`src/rtl/chx_rr_arbiter_if.sv`:
```
`default_nettype none
// +--------------------------------------------------------------------------+
// | chx_rr_arbiter_if                                                        |
// | Channel request/byte lanes in, single ready/valid byte stream out.      |
// | Rev 1.0                                                                  |
// +--------------------------------------------------------------------------+
interface chx_rr_arbiter_if #(
  parameter int CH_NUM = 8,
  parameter int DATA_W = 8,
  parameter int ID_W   = 3
);
  logic [CH_NUM-1:0]        ch_req;
  logic [CH_NUM-1:0]        ch_qos;
  logic [CH_NUM*DATA_W-1:0] ch_data;
  logic [CH_NUM-1:0]        ch_sop;
  logic [CH_NUM-1:0]        ch_eop;
  logic [CH_NUM-1:0]        ch_ack;
  logic                     out_valid;
  logic                     out_ready;
  logic [DATA_W-1:0]        out_data;
  logic                     out_sop;
  logic                     out_eop;
  logic                     out_qos;
  logic [ID_W-1:0]          out_ch_id;
  logic                     pkt_done;

  // Arbiter side
  modport master (
    input  ch_req, ch_qos, ch_data, ch_sop, ch_eop, out_ready,
    output ch_ack, out_valid, out_data, out_sop, out_eop, out_qos, out_ch_id, pkt_done
  );

  // Channel sources plus downstream sink
  modport slave (
    output ch_req, ch_qos, ch_data, ch_sop, ch_eop, out_ready,
    input  ch_ack, out_valid, out_data, out_sop, out_eop, out_qos, out_ch_id, pkt_done
  );
endinterface
`default_nettype wire

```
`src/rtl/chx_rr_arbiter.sv`:
```
`default_nettype none
// +--------------------------------------------------------------------------+
// | chx_rr_arbiter                                                           |
// | Two-class (QoS) round-robin packet arbiter with registered output stage. |
// | Rev 1.0                                                                  |
// +--------------------------------------------------------------------------+
module chx_rr_arbiter #(
  parameter int CH_NUM = 8,
  parameter int DATA_W = 8,
  parameter int ID_W   = 3
) (
  input  logic              clk,
  input  logic              rst,
  chx_rr_arbiter_if.master  arb_if
);

  typedef enum logic [0:0] {
    IDLE = 1'b0,
    XFER = 1'b1
  } state_t;

  localparam logic [ID_W-1:0] c_PTR_RST = ID_W'(CH_NUM - 1);

  state_t            state_q, state_d;
  logic [ID_W-1:0]   g_q, g_d;
  logic              qos_q, qos_d;
  logic [ID_W-1:0]   hi_ptr_q, hi_ptr_d;
  logic [ID_W-1:0]   lo_ptr_q, lo_ptr_d;

  logic              out_valid_q;
  logic [DATA_W-1:0] out_data_q;
  logic              out_sop_q;
  logic              out_eop_q;

  logic [CH_NUM-1:0] w_hi_cand;
  logic [CH_NUM-1:0] w_ack;
  logic              w_ack_any;
  logic              w_sel_req;
  logic              w_sel_sop;
  logic              w_sel_eop;
  logic [DATA_W-1:0] w_sel_data;

  // First set bit of cand strictly after ptr, wrapping modulo CH_NUM.
  function automatic logic [ID_W-1:0] rr_pick(input logic [CH_NUM-1:0] cand,
                                               input logic [ID_W-1:0]   ptr);
    logic [ID_W-1:0] win;
    logic [ID_W-1:0] idx;
    logic            found;
    win   = '0;
    found = 1'b0;
    for (int k = 1; k <= CH_NUM; k++) begin
      idx = ID_W'((int'(ptr) + k) % CH_NUM);
      if (!found && cand[idx]) begin
        win   = idx;
        found = 1'b1;
      end
    end
    return win;
  endfunction

  assign w_hi_cand = arb_if.ch_req & arb_if.ch_qos;

  always_comb begin
    w_sel_req  = 1'b0;
    w_sel_sop  = 1'b0;
    w_sel_eop  = 1'b0;
    w_sel_data = '0;
    for (int i = 0; i < CH_NUM; i++) begin
      if (g_q == ID_W'(i)) begin
        w_sel_req  = arb_if.ch_req[i];
        w_sel_sop  = arb_if.ch_sop[i];
        w_sel_eop  = arb_if.ch_eop[i];
        w_sel_data = arb_if.ch_data[i*DATA_W +: DATA_W];
      end
    end
  end

  // A byte is pulled only when the output register is empty or draining.
  assign w_ack_any = (state_q == XFER) && w_sel_req && (!out_valid_q || arb_if.out_ready);

  always_comb begin
    w_ack = '0;
    for (int i = 0; i < CH_NUM; i++) begin
      if (g_q == ID_W'(i)) begin
        w_ack[i] = w_ack_any;
      end
    end
  end

  always_comb begin
    state_d  = state_q;
    g_d      = g_q;
    qos_d    = qos_q;
    hi_ptr_d = hi_ptr_q;
    lo_ptr_d = lo_ptr_q;
    case (state_q)
      IDLE: begin
        if (|arb_if.ch_req) begin
          if (|w_hi_cand) begin
            g_d   = rr_pick(w_hi_cand, hi_ptr_q);
            qos_d = 1'b1;
          end else begin
            g_d   = rr_pick(arb_if.ch_req, lo_ptr_q);
            qos_d = 1'b0;
          end
          state_d = XFER;
        end
      end
      XFER: begin
        // Only the class that was served advances its pointer.
        if (w_ack_any && w_sel_eop) begin
          if (qos_q) begin
            hi_ptr_d = g_q;
          end else begin
            lo_ptr_d = g_q;
          end
          state_d = IDLE;
        end
      end
      default: state_d = IDLE;
    endcase
  end

  always_ff @(posedge clk or posedge rst) begin
    if (rst) begin
      state_q  <= IDLE;
      g_q      <= '0;
      qos_q    <= 1'b0;
      hi_ptr_q <= c_PTR_RST;
      lo_ptr_q <= c_PTR_RST;
    end else begin
      state_q  <= state_d;
      g_q      <= g_d;
      qos_q    <= qos_d;
      hi_ptr_q <= hi_ptr_d;
      lo_ptr_q <= lo_ptr_d;
    end
  end

  always_ff @(posedge clk or posedge rst) begin
    if (rst) begin
      out_valid_q <= 1'b0;
      out_data_q  <= '0;
      out_sop_q   <= 1'b0;
      out_eop_q   <= 1'b0;
    end else if (w_ack_any) begin
      out_valid_q <= 1'b1;
      out_data_q  <= w_sel_data;
      out_sop_q   <= w_sel_sop;
      out_eop_q   <= w_sel_eop;
    end else if (out_valid_q && arb_if.out_ready) begin
      out_valid_q <= 1'b0;
    end
  end

  assign arb_if.ch_ack    = w_ack;
  assign arb_if.out_valid = out_valid_q;
  assign arb_if.out_data  = out_data_q;
  assign arb_if.out_sop   = out_sop_q;
  assign arb_if.out_eop   = out_eop_q;
  assign arb_if.out_qos   = qos_q;
  assign arb_if.out_ch_id = g_q;
  assign arb_if.pkt_done  = w_ack_any && w_sel_eop;

endmodule
`default_nettype wire

```
`src/flat_wrapper.sv`:
```
// flat-port wrapper written by rule: the top's interface ports become plain ports
module chx_rr_arbiter_flat 
#(
  parameter int CH_NUM = 8,
  parameter int DATA_W = 8,
  parameter int ID_W   = 3
)
  (clk, rst, arb_if_ch_req, arb_if_ch_qos, arb_if_ch_data, arb_if_ch_sop, arb_if_ch_eop, arb_if_out_ready, arb_if_ch_ack, arb_if_out_valid, arb_if_out_data, arb_if_out_sop, arb_if_out_eop, arb_if_out_qos, arb_if_out_ch_id, arb_if_pkt_done);
  chx_rr_arbiter_if #(.CH_NUM(CH_NUM), .DATA_W(DATA_W), .ID_W(ID_W)) arb_if_i ();
  input  logic clk;
  input  logic rst;
  input wire logic [$bits(arb_if_i.ch_req)-1:0] arb_if_ch_req;
  input wire logic [$bits(arb_if_i.ch_qos)-1:0] arb_if_ch_qos;
  input wire logic [$bits(arb_if_i.ch_data)-1:0] arb_if_ch_data;
  input wire logic [$bits(arb_if_i.ch_sop)-1:0] arb_if_ch_sop;
  input wire logic [$bits(arb_if_i.ch_eop)-1:0] arb_if_ch_eop;
  input wire logic [$bits(arb_if_i.out_ready)-1:0] arb_if_out_ready;
  output wire logic [$bits(arb_if_i.ch_ack)-1:0] arb_if_ch_ack;
  output wire logic [$bits(arb_if_i.out_valid)-1:0] arb_if_out_valid;
  output wire logic [$bits(arb_if_i.out_data)-1:0] arb_if_out_data;
  output wire logic [$bits(arb_if_i.out_sop)-1:0] arb_if_out_sop;
  output wire logic [$bits(arb_if_i.out_eop)-1:0] arb_if_out_eop;
  output wire logic [$bits(arb_if_i.out_qos)-1:0] arb_if_out_qos;
  output wire logic [$bits(arb_if_i.out_ch_id)-1:0] arb_if_out_ch_id;
  output wire logic [$bits(arb_if_i.pkt_done)-1:0] arb_if_pkt_done;
  assign arb_if_i.ch_req = arb_if_ch_req;
  assign arb_if_i.ch_qos = arb_if_ch_qos;
  assign arb_if_i.ch_data = arb_if_ch_data;
  assign arb_if_i.ch_sop = arb_if_ch_sop;
  assign arb_if_i.ch_eop = arb_if_ch_eop;
  assign arb_if_i.out_ready = arb_if_out_ready;
  assign arb_if_ch_ack = arb_if_i.ch_ack;
  assign arb_if_out_valid = arb_if_i.out_valid;
  assign arb_if_out_data = arb_if_i.out_data;
  assign arb_if_out_sop = arb_if_i.out_sop;
  assign arb_if_out_eop = arb_if_i.out_eop;
  assign arb_if_out_qos = arb_if_i.out_qos;
  assign arb_if_out_ch_id = arb_if_i.out_ch_id;
  assign arb_if_pkt_done = arb_if_i.pkt_done;
  chx_rr_arbiter #(.CH_NUM(CH_NUM), .DATA_W(DATA_W), .ID_W(ID_W)) u_core (.clk(clk), .rst(rst), .arb_if(arb_if_i));
endmodule
```
`config.mk`:
```
export PLATFORM = asap7
export DESIGN_NAME = chx_rr_arbiter_flat
export DESIGN_NICKNAME = d
export VERILOG_FILES = /design/src/rtl/chx_rr_arbiter_if.sv /design/src/rtl/chx_rr_arbiter.sv /design/src/flat_wrapper.sv
export SDC_FILE = /design/constraint.sdc
export NUM_CORES = 1
export LEC_CHECK = 0
export ABC_AREA = 1
export BUFFER_PORTS_ARGS = -buffer_cell BUFx2_ASAP7_75t_R
export CAP_MARGIN = 40
export CORE_MARGIN = 1
export CORE_UTILIZATION = 49
export CORNER = BC
export CTS_CLUSTER_SIZE = 20
export DETAILED_ROUTE_END_ITERATION = 7
export PLACE_DENSITY = 0.85
export SYNTH_ARGS = -nofsm -noshare
export SYNTH_HDL_FRONTEND = slang
export SYNTH_SLANG_ARGS = --single-unit
```
`constraint.sdc`:
```
# times in ps, capacitances in fF
create_clock -name clk -period 250 [get_ports clk]
set_input_delay 50 -clock clk [delete_from_list [all_inputs] [get_ports clk]]
set_output_delay 50 -clock clk [all_outputs]
set_load 1 [all_outputs]
```
==> flow_summary.toml, run 1 <==
[synthesis]
yosysWarnings = 1
yosysMostFrequentCell = "NAND2x1"
avgSynthCellArea_um2 = 0.111
synthArstFlopShare_pct = 100
ys_seq_area_share_pct = 16.3
synthTopCellsByArea = "DFFASRHQNx1, AOI21x1, NAND2x1"
synth_area_um2 = 51.1
yosysTopAreaCellShare_pct = 16.3
synth_cell_types = 35
yosysTopAreaCell = "DFFASRHQNx1"
synth_commonest_cells = "NAND2x1, INVx1, NOR2x1"
ys.flop_type = "DFFASRHQNx1"
synth-seq-cells = 22
syn_inst = 460

[timing]
finalCriticalPeriod_ps = 282
setup_viol = 11
worst_clock_skew_ps = 3.70
rsz0062_at_grt = "true"
fin_crit_sh_pct = 113
slew_viol_final = 0
tightest_slew_ps = 109
slew_headroom_pct = 66.0
setup_ws_ps = -31.8
hold_violations = 0
fmax_mhz = 3550

[final_layout]
nets = 778
drive_gt1_share_pct = 44.2
diodes = 0
syn_to_final_growth_pct = 41.4
design_area_um2 = 72.3

[placement]
placed_cell_area_um2 = 68.7
port_buffers = 122
place_congestion = 0.595
dp_hpwl_mm = 1.29

[cts]
clock_path_buffers = 2
clock-sinks = 22
numCtsBuffers = 3
clock_latency_ps = 36
clk_pin_slew_worst_paths_ps = 29
holdBufCountCts = 0
ctsHtreeMaxLevel = 1
clockRootBuffer = "BUFx2"
cts_tree = "built"

[detailed_routing]
dr_total_vias = 5346
drtIter0Drc = 120
ant_nets = 0
drc = 0
wl_m3_um = 813
dr.pass1.iters = 4
drt-total-wl_mm = 1.60
detail_route.wl_per_cell_um = 2.12
dr_wl_m4_um = 227
wl_m2_um = 526
routed_via_density = 7.11

[floorplanning]
num_rows = 37
dieArea_um2 = 149
dieHeight_um = 12.2
initial_core_util_pct = 50.4
core_um2 = 101
die_w_um = 12.2
ios = 123

[run]
maxCapViolations = 0

[worst_setup_path]
crit_path_end_kind = "primary output"
crit_type = "flip-flop to primary output"
startpoint_type = "flip-flop"
critPathMaxFanout = 5
cp_data_required_time_ps = 200
arrival_ps = 232

[global_route]
grt_max_degree = 19
grt_pass1_wl_mm = 2.51
grt-ovfl-total = 0
grt_pass1_vias = 5033
grt_use_total_pct = 12.9

[run_status]
status = "finished, violations left"
violations = "setup timing"

[worst_hold_path]
worstHoldPathType = "input pin to flip-flop"
## per-stage QoR
step | instances | hold WS, ps | setup slack (ps) | setup TNS (ps) | utilization, %
after floorplan | 481 | 40.7 | -15.8 | -34.9 | -
after global placement | 729 | 42.7 | -13.4 | -35.7 | 67.7
after detailed placement | 729 | 42.7 | -21.3 | -57.3 | 67.7
after CTS | 749 | 29.0 | -26.9 | -248 | 70.6
after global routing | 752 | 28.8 | -35.2 | -358 | 71.2
final | 752 | 28.5 | -31.8 | -307 | 71.2
## worst max-delay path: stages (launching register included)
cell and delay, ps:
DFFASRHQNx1 49, BUFx3 22, INVx3 9, NOR2x2 10
NAND2x2 12, NOR2x1 8, OR4x1 29, OA21x2 24
AND2x2 18, BUFx3 12
## area by class of cell
cell class	instances	area (um^2)
Inverter	56	2.62
Multi-Input combinational cell	357	39.2
Fill cell	487	29.2
Clock buffer	3	0.219
Tie cell	22	0.962
Sequential cell	22	8.34
Tap cell	74	2.16
Timing Repair Buffer	217	18.6
Clock inverter	1	0.0729
## kinds of logic after synthesis
group | Yosys count | synth area share (%)
AND/OR/NAND/NOR | 183 | 35.6
other | 1 | 0.0856
AO/OA/AOI/OAI | 164 | 36.3
buffers and inverters | 81 | 8.93
flip-flops | 22 | 16.3
XOR/XNOR | 9 | 2.83
## path summary, 6_finish.rpt
kind | start | end | slack, ps | depth (start not counted)
setup / recovery | u_core.arb_if.out_ch_id[0] | arb_if_ch_ack[0] | -32 | 9
hold / removal | arb_if_out_ready | u_core.arb_if.out_valid | 28 | 3
setup reg to reg | u_core.lo_ptr_q[0] | u_core.arb_if.out_ch_id[1] | -25 | 13
hold reg to reg | u_core.state_q | u_core.state_q | 44 | 1
max in group asynchronous | rst | u_core.arb_if.out_data[7] | 157 | 3
min in group asynchronous | rst | u_core.arb_if.out_eop | 32 | 2
## cell usage in the layout (no fill, tap or decap), types with 2 or more instances in the layout
cell type | netlist | layout
DFFASRHQNx1 | 22 | 22
OR4x1 | 11 | 11
BUFx6f | 1 | 22
NAND2x1 | 57 | 48
NOR2x1 | 49 | 44
NOR2x2 | 1 | 6
XOR2x2 | 7 | 7
BUFx3 | 4 | 80
OA21x2 | 10 | 11
OR2x2 | 2 | 2
AND3x1 | 12 | 12
AND4x1 | 2 | 2
NAND3x1 | 13 | 12
XNOR2x2 | 2 | 2
NOR3x2 | 2 | 2
INVx2 | 2 | 5
AOI21x1 | 44 | 44
INVx3 | 0 | 3
AND2x4 | 1 | 2
NOR3x1 | 4 | 4
AO22x1 | 13 | 13
INVx1 | 53 | 48
NAND2x2 | 3 | 12
OA211x2 | 2 | 2
AO32x1 | 33 | 33
AO21x1 | 24 | 24
OAI21x1 | 36 | 36
BUFx2 | 18 | 117
TIEHIx1 | 1 | 22
AND2x2 | 24 | 23
## sequential cells by signal, indices dropped and copies added, names as in the netlist
register and flops:
u_core.arb_if.out_data 8, u_core.arb_if.out_ch_id 3, u_core.hi_ptr_q 3, u_core.lo_ptr_q 3, u_core.arb_if.out_eop 1, u_core.arb_if.out_qos 1
u_core.arb_if.out_sop 1, u_core.arb_if.out_valid 1, u_core.state_q 1
## per-layer routing
layer	global-route usage [%]	vias to the layer above	share of wire, %
M1	-	2018	-
M2	28.4	2788	33
M3	28.5	502	51
M4	3.18	38	14
M5	1.77	0	1.8
M6	0	0	0
M7	0	-	0
## what timing repair did
item	in CTS	in global routing
setup buffers	14	3
pin swaps	31	13
cloned	2	0
gates resized for setup	36	7
endpoints found under the hold margin	0	0
setup endpoints to repair	14	18
Power of run 1 is not shown: default switching activity piles up to over one toggle a cycle in this logic, so the estimate is an artifact.
==> run 2: changes to the inputs <==
==> constraint.sdc (replaced) <==
# times in ps, capacitances in fF
create_clock -name clk -period 250 [get_ports clk]
set_input_delay 37.5 -clock clk [delete_from_list [all_inputs] [get_ports clk]]
set_output_delay 37.5 -clock clk [all_outputs]
set_load 1 [all_outputs]
==> run 2 against run 1 <==
  * The flow still finishes with violations (setup timing)
  * Worst hold slack lost 11 ps
  * First-iteration DRC count shrank 43%
  * Flip-flop and latch count unchanged
  * Wire length decreased by 4.7%
  * Clock-buffer cell count did not move
  * Core utilization is 0.29 points lower
  * Clock skew fell by 0.56 ps
  * Critical path depth is 1 lower
  * Global-route usage shrank 0.76 points
  * Register-to-register slack improved by 10 ps
  * Non-clock buffer count grew 5
  * Via count down 2.1%
==> flow_summary.toml, run 2 (same netlist as run 1, synthesis figures left out) <==
[final_layout]
drive_gt1_share_pct = 43.7
layout_common_cells = "BUFx2, BUFx3, NAND2x1, INVx1, NOR2x1"
n_fill_cell = 486
design_area_um2 = 72.0
nets = 782
seq_area_um2 = 8.34
multiInputGateArea_um2 = 39.1
largest_reg_flops = 8
final_common_cell = "BUFx2"
finish.utilization_pct = 71.0
syn_to_final_growth_pct = 40.9
diodes = 0

[detailed_routing]
drc = 0
routed_via_density = 6.93
drtIter0Drc = 68
drt-total-wl_mm = 1.52
dr.pass1.iters = 6
detail_route.wl_per_cell_um = 2.01
ant_nets = 0
dr_total_vias = 5236

[worst_hold_path]
hold_start = "arb_if_out_ready"
worstHoldPathType = "input pin to flip-flop"
hold_end = "u_core.arb_if.out_valid"
min_path_cells = 3

[timing]
fmax_mhz = 3620
fin_crit_sh_pct = 110
slew_viol_final = 0
hold_violations = 0
setup_ws_ps = -26.2
worst_clock_skew_ps = 3.13
tightest_slew_ps = 120
setup_viol = 11
finalCriticalPeriod_ps = 276
slew_headroom_pct = 62.4
rsz0062_at_grt = "true"

[worst_setup_path]
reg2reg_slack_ps = -14
rr_worst_depth = 15
crit_type = "flip-flop to primary output"
r2r-end = "u_core.arb_if.out_ch_id[2]"
startpoint_type = "flip-flop"
cp_data_required_time_ps = 213
critPathMaxFanout = 8
timing.rr.start = "u_core.lo_ptr_q[0]"
arrival_ps = 239
crit_path_end_kind = "primary output"

[cts]
ctsHtreeMaxLevel = 1
clock_latency_ps = 37
clk_pin_slew_worst_paths_ps = 28
clock-sinks = 22
holdBufCountCts = 0
clockRootBuffer = "BUFx2"
clock_path_buffers = 2
cts_tree = "built"
numCtsBuffers = 3

[floorplanning]
core_um2 = 101
dieHeight_um = 12.2
num_rows = 37
ios = 123
die_w_um = 12.2
dieArea_um2 = 149
initial_core_util_pct = 50.4

[placement]
placed_cell_area_um2 = 68.4
dp_hpwl_mm = 1.27
port_buffers = 122
place_congestion = 0.619

[global_route]
grt_use_total_pct = 12.1
top_usage_layer = "M3"
grtUsagem3_pct = 26.2
grt_max_degree = 19
grt_pass1_wl_mm = 2.36
grt_pass1_vias = 4832
grtUsagem2_pct = 26.1
grt-ovfl-total = 0
grt_use_m4_pct = 3.80

[run_status]
status = "finished, violations left"
violations = "setup timing"

[run]
maxCapViolations = 0
## run 2: stage by stage
step	setup TNS, ps	hold slack [ps]	setup WS [ps]	instances
global placement	-17.6	44.1	-7.02	729
finish	-241	17.4	-26.2	756
floorplan	-34.9	40.7	-15.8	481
detailed placement	-35.6	44.1	-13.3	729
CTS	-227	16.5	-27.8	745
global route	-306	15.1	-32.1	756
## run 2: per-layer routing
layer / wire length, um / vias to the layer above
M3: 767 / 446
M2: 488 / 2728
M5: 35 / 0
M6: 0 / 0
M7: 0 / -
M1: - / 2024
M4: 228 / 38
## run 2: timing repair
| action | in CTS | in global routing |
|---|---|---|
| resized for setup | 14 | 22 |
| setup buffers | 11 | 11 |
| endpoints found under the setup margin | 11 | 17 |
| cloned | 1 | 0 |
| pin swaps | 6 | 17 |
## run 2: layout make-up
class,instances,share of cell area (%)
Multi-Input combinational cell,356,54.3
Clock buffer,3,0.304
Tie cell,22,1.34
Inverter,56,3.69
Clock inverter,1,0.101
Timing Repair Buffer,222,25.7
Sequential cell,22,11.6
Tap cell,74,3.00
## run 2: worst max path at each step
stage | start | endpoint | slack, ps | cells after the start
finish | u_core.arb_if.out_ch_id[2] | arb_if_ch_ack[6] | -26 | 8
global route | u_core.arb_if.out_ch_id[0] | arb_if_ch_ack[6] | -32 | 9
floorplan | u_core.lo_ptr_q[0] | u_core.arb_if.out_ch_id[1] | -16 | 12
CTS | u_core.arb_if.out_ch_id[2] | arb_if_ch_ack[3] | -28 | 8
global placement | u_core.lo_ptr_q[0] | u_core.arb_if.out_ch_id[1] | -7 | 13
detailed placement | u_core.lo_ptr_q[0] | u_core.arb_if.out_ch_id[0] | -13 | 13
## run 2: critical path, cell delays in order, from the launching register on
cell and delay (ps):
DFFASRHQNx1 59, BUFx3 21, AND3x2 16, AND2x2 16, OR4x1 24, OA21x2 19
BUFx6f 16, AND2x4 15, BUFx2 14
Power of run 2 is left out for the same reason.
==> run 3: changes to the inputs <==
--- a/config.mk
+++ b/config.mk
@@ -13,6 +13,7 @@
 export CORNER = BC
 export CTS_CLUSTER_SIZE = 20
 export DETAILED_ROUTE_END_ITERATION = 7
+export MAX_ROUTING_LAYER = M5
 export PLACE_DENSITY = 0.85
 export SYNTH_ARGS = -nofsm -noshare
 export SYNTH_HDL_FRONTEND = slang
==> run 3 against run 2 <==
  * The flow still finishes with violations (setup timing)
  * Sequential share of layout area shrank 0.084 points
  * Non-clock buffer count decreased by 7
  * Critical endpoint is now arb_if_ch_ack[2]
  * Critical path depth unchanged
  * Wire length is 0.39% higher
  * Die area did not move
  * Design area increased by 0.73%
  * Register-to-register slack lost 7 ps
  * Fmax is 1.3% lower
  * Worst hold slack worse by 1.8 ps
  * Clock-buffer cell count unchanged
==> flow_summary.toml, run 3 (same netlist as run 1, synthesis figures left out) <==
[run_status]
status = "finished, violations left"
violations = "setup timing"

[run]
maxCapViolations = 0

[placement]
dp_hpwl_mm = 1.29
port_buffers = 122
place_congestion = 0.674
place_inst = 730

[worst_setup_path]
critPathMostFrequentCell = "BUFx6f"
slowest_delay_ps = 58
r2r-end = "u_core.arb_if.out_ch_id[1]"
cp_data_required_time_ps = 213
crit_type = "flip-flop to primary output"
crit_cells = 8
reg2reg_slack_ps = -22
critPathMaxFanout = 17
arrival_ps = 242
crit_path_end_kind = "primary output"
crit_start = "u_core.arb_if.out_ch_id[2]"
startpoint_type = "flip-flop"
cpMaxStageDelayCell = "DFFASRHQNx1"
crit_end = "arb_if_ch_ack[2]"
cp_num_buf_inv = 3
crit_family = "simple AND/OR/NAND/NOR gates"
crit_chain = "BUFx6f > NAND2x1 > NOR2x1 > OR4x1 > OA21x2 > BUFx6f > AND2x4 > BUFx6f"
timing.rr.start = "u_core.lo_ptr_q[0]"
rr_worst_depth = 13

[cts]
clock-sinks = 22
cts_tree = "built"
clockRootBuffer = "BUFx2"
numCtsBuffers = 3
clk_pin_slew_worst_paths_ps = 30
clock_path_buffers = 2
holdBufCountCts = 0
clock_latency_ps = 38
ctsHtreeMaxLevel = 1

[detailed_routing]
routed_via_density = 6.93
drtIter0Drc = 105
detail_route.wl_per_cell_um = 2.04
drc = 0
drt-total-wl_mm = 1.53
dr_total_vias = 5187
dr.pass1.iters = 4
ant_nets = 0

[floorplanning]
dieArea_um2 = 149
dieHeight_um = 12.2
core_um2 = 101
num_rows = 37
initial_core_util_pct = 50.4
ios = 123
die_w_um = 12.2

[timing]
worst_clock_skew_ps = 4.02
fin_crit_sh_pct = 112
tightest_slew_ps = 119
slew_headroom_pct = 62.7
hold_violations = 0
setup_viol = 15
finalCriticalPeriod_ps = 280
fmax_mhz = 3570
rsz0062_at_grt = "true"
tns_ps = -295
setup_ws_ps = -29.7
slew_viol_final = 0

[global_route]
grt_use_total_pct = 15.9
grt_max_degree = 19
grt_pass1_wl_mm = 2.38
grt_pass1_vias = 4843
grt-ovfl-total = 0

[final_layout]
syn_to_final_growth_pct = 41.9
nets = 775
final_cell_count_no_fill = 749
drive_gt1_share_pct = 43.3
final_common_cell = "BUFx2"
largest_reg_flops = 8
layout_common_cells = "BUFx2, BUFx3, NAND2x1, INVx1, NOR2x1"
diodes = 0

[worst_hold_path]
worstHoldPathType = "input pin to flip-flop"
[run 3: changes by cell type in the layout (fill, tap and decap cells not counted), sizes merged]
cell  before  now
BUF      225  218
[run 3: layout make-up]
type | instances | area, um^2
tie | 22 | 0.962
clock buffer | 3 | 0.219
timing repair buffer | 215 | 18.7
inverter | 56 | 2.62
clock inverter | 1 | 0.0729
tap | 74 | 2.16
multi-input combinational | 356 | 39.5
fill | 466 | 28.9
sequential | 22 | 8.34
[run 3: worst min path at each step]
stage,endpoint,slack (ps),from,depth (start not counted)
detailed placement,u_core.state_q,44,u_core.state_q,1
finish,u_core.arb_if.out_valid,16,arb_if_out_ready,3
global placement,u_core.state_q,44,u_core.state_q,1
global route,u_core.arb_if.out_valid,15,arb_if_out_ready,3
floorplan,u_core.state_q,41,u_core.state_q,1
CTS,u_core.arb_if.out_valid,16,arb_if_out_ready,3
[run 3: stage by stage]
stage,instance area [um^2],util (%),hold slack [ps],worst slack (ps)
floorplan,52.1,-,40.7,-15.8
global placement,68.4,67.5,44.1,-7.03
detailed placement,68.4,67.5,43.9,-13.6
CTS,70.5,69.5,15.7,-26.9
global route,72.5,71.5,14.8,-32.3
finish,72.5,71.5,15.5,-29.7
[run 3: repair_timing]
action	4_1_cts	5_1_grt
gates resized for setup	17	34
pin swaps	12	24
setup buffers	9	5
cloned	1	0
endpoints found under the setup margin	11	16
[run 3: per-layer routing]
layer | vias up | wire length, um | GRT usage, %
M3 | 417 | 765 | 26.4
M6 | 0 | 0 | -
M1 | 2009 | - | -
M7 | - | 0 | -
M5 | 0 | 40 | 2.24
M4 | 44 | 216 | 3.34
M2 | 2717 | 503 | 26.8
[run 3: worst register-to-register path, delay by kind of cell (launching register included)]
kind	cells	stage delay (ps)
flip-flops	1	58
XOR/XNOR	1	21
AO/OA/AOI/OAI	4	48
AND/OR/NAND/NOR	6	93
buffers and inverters	2	40
Power of run 3 is left out for the same reason.
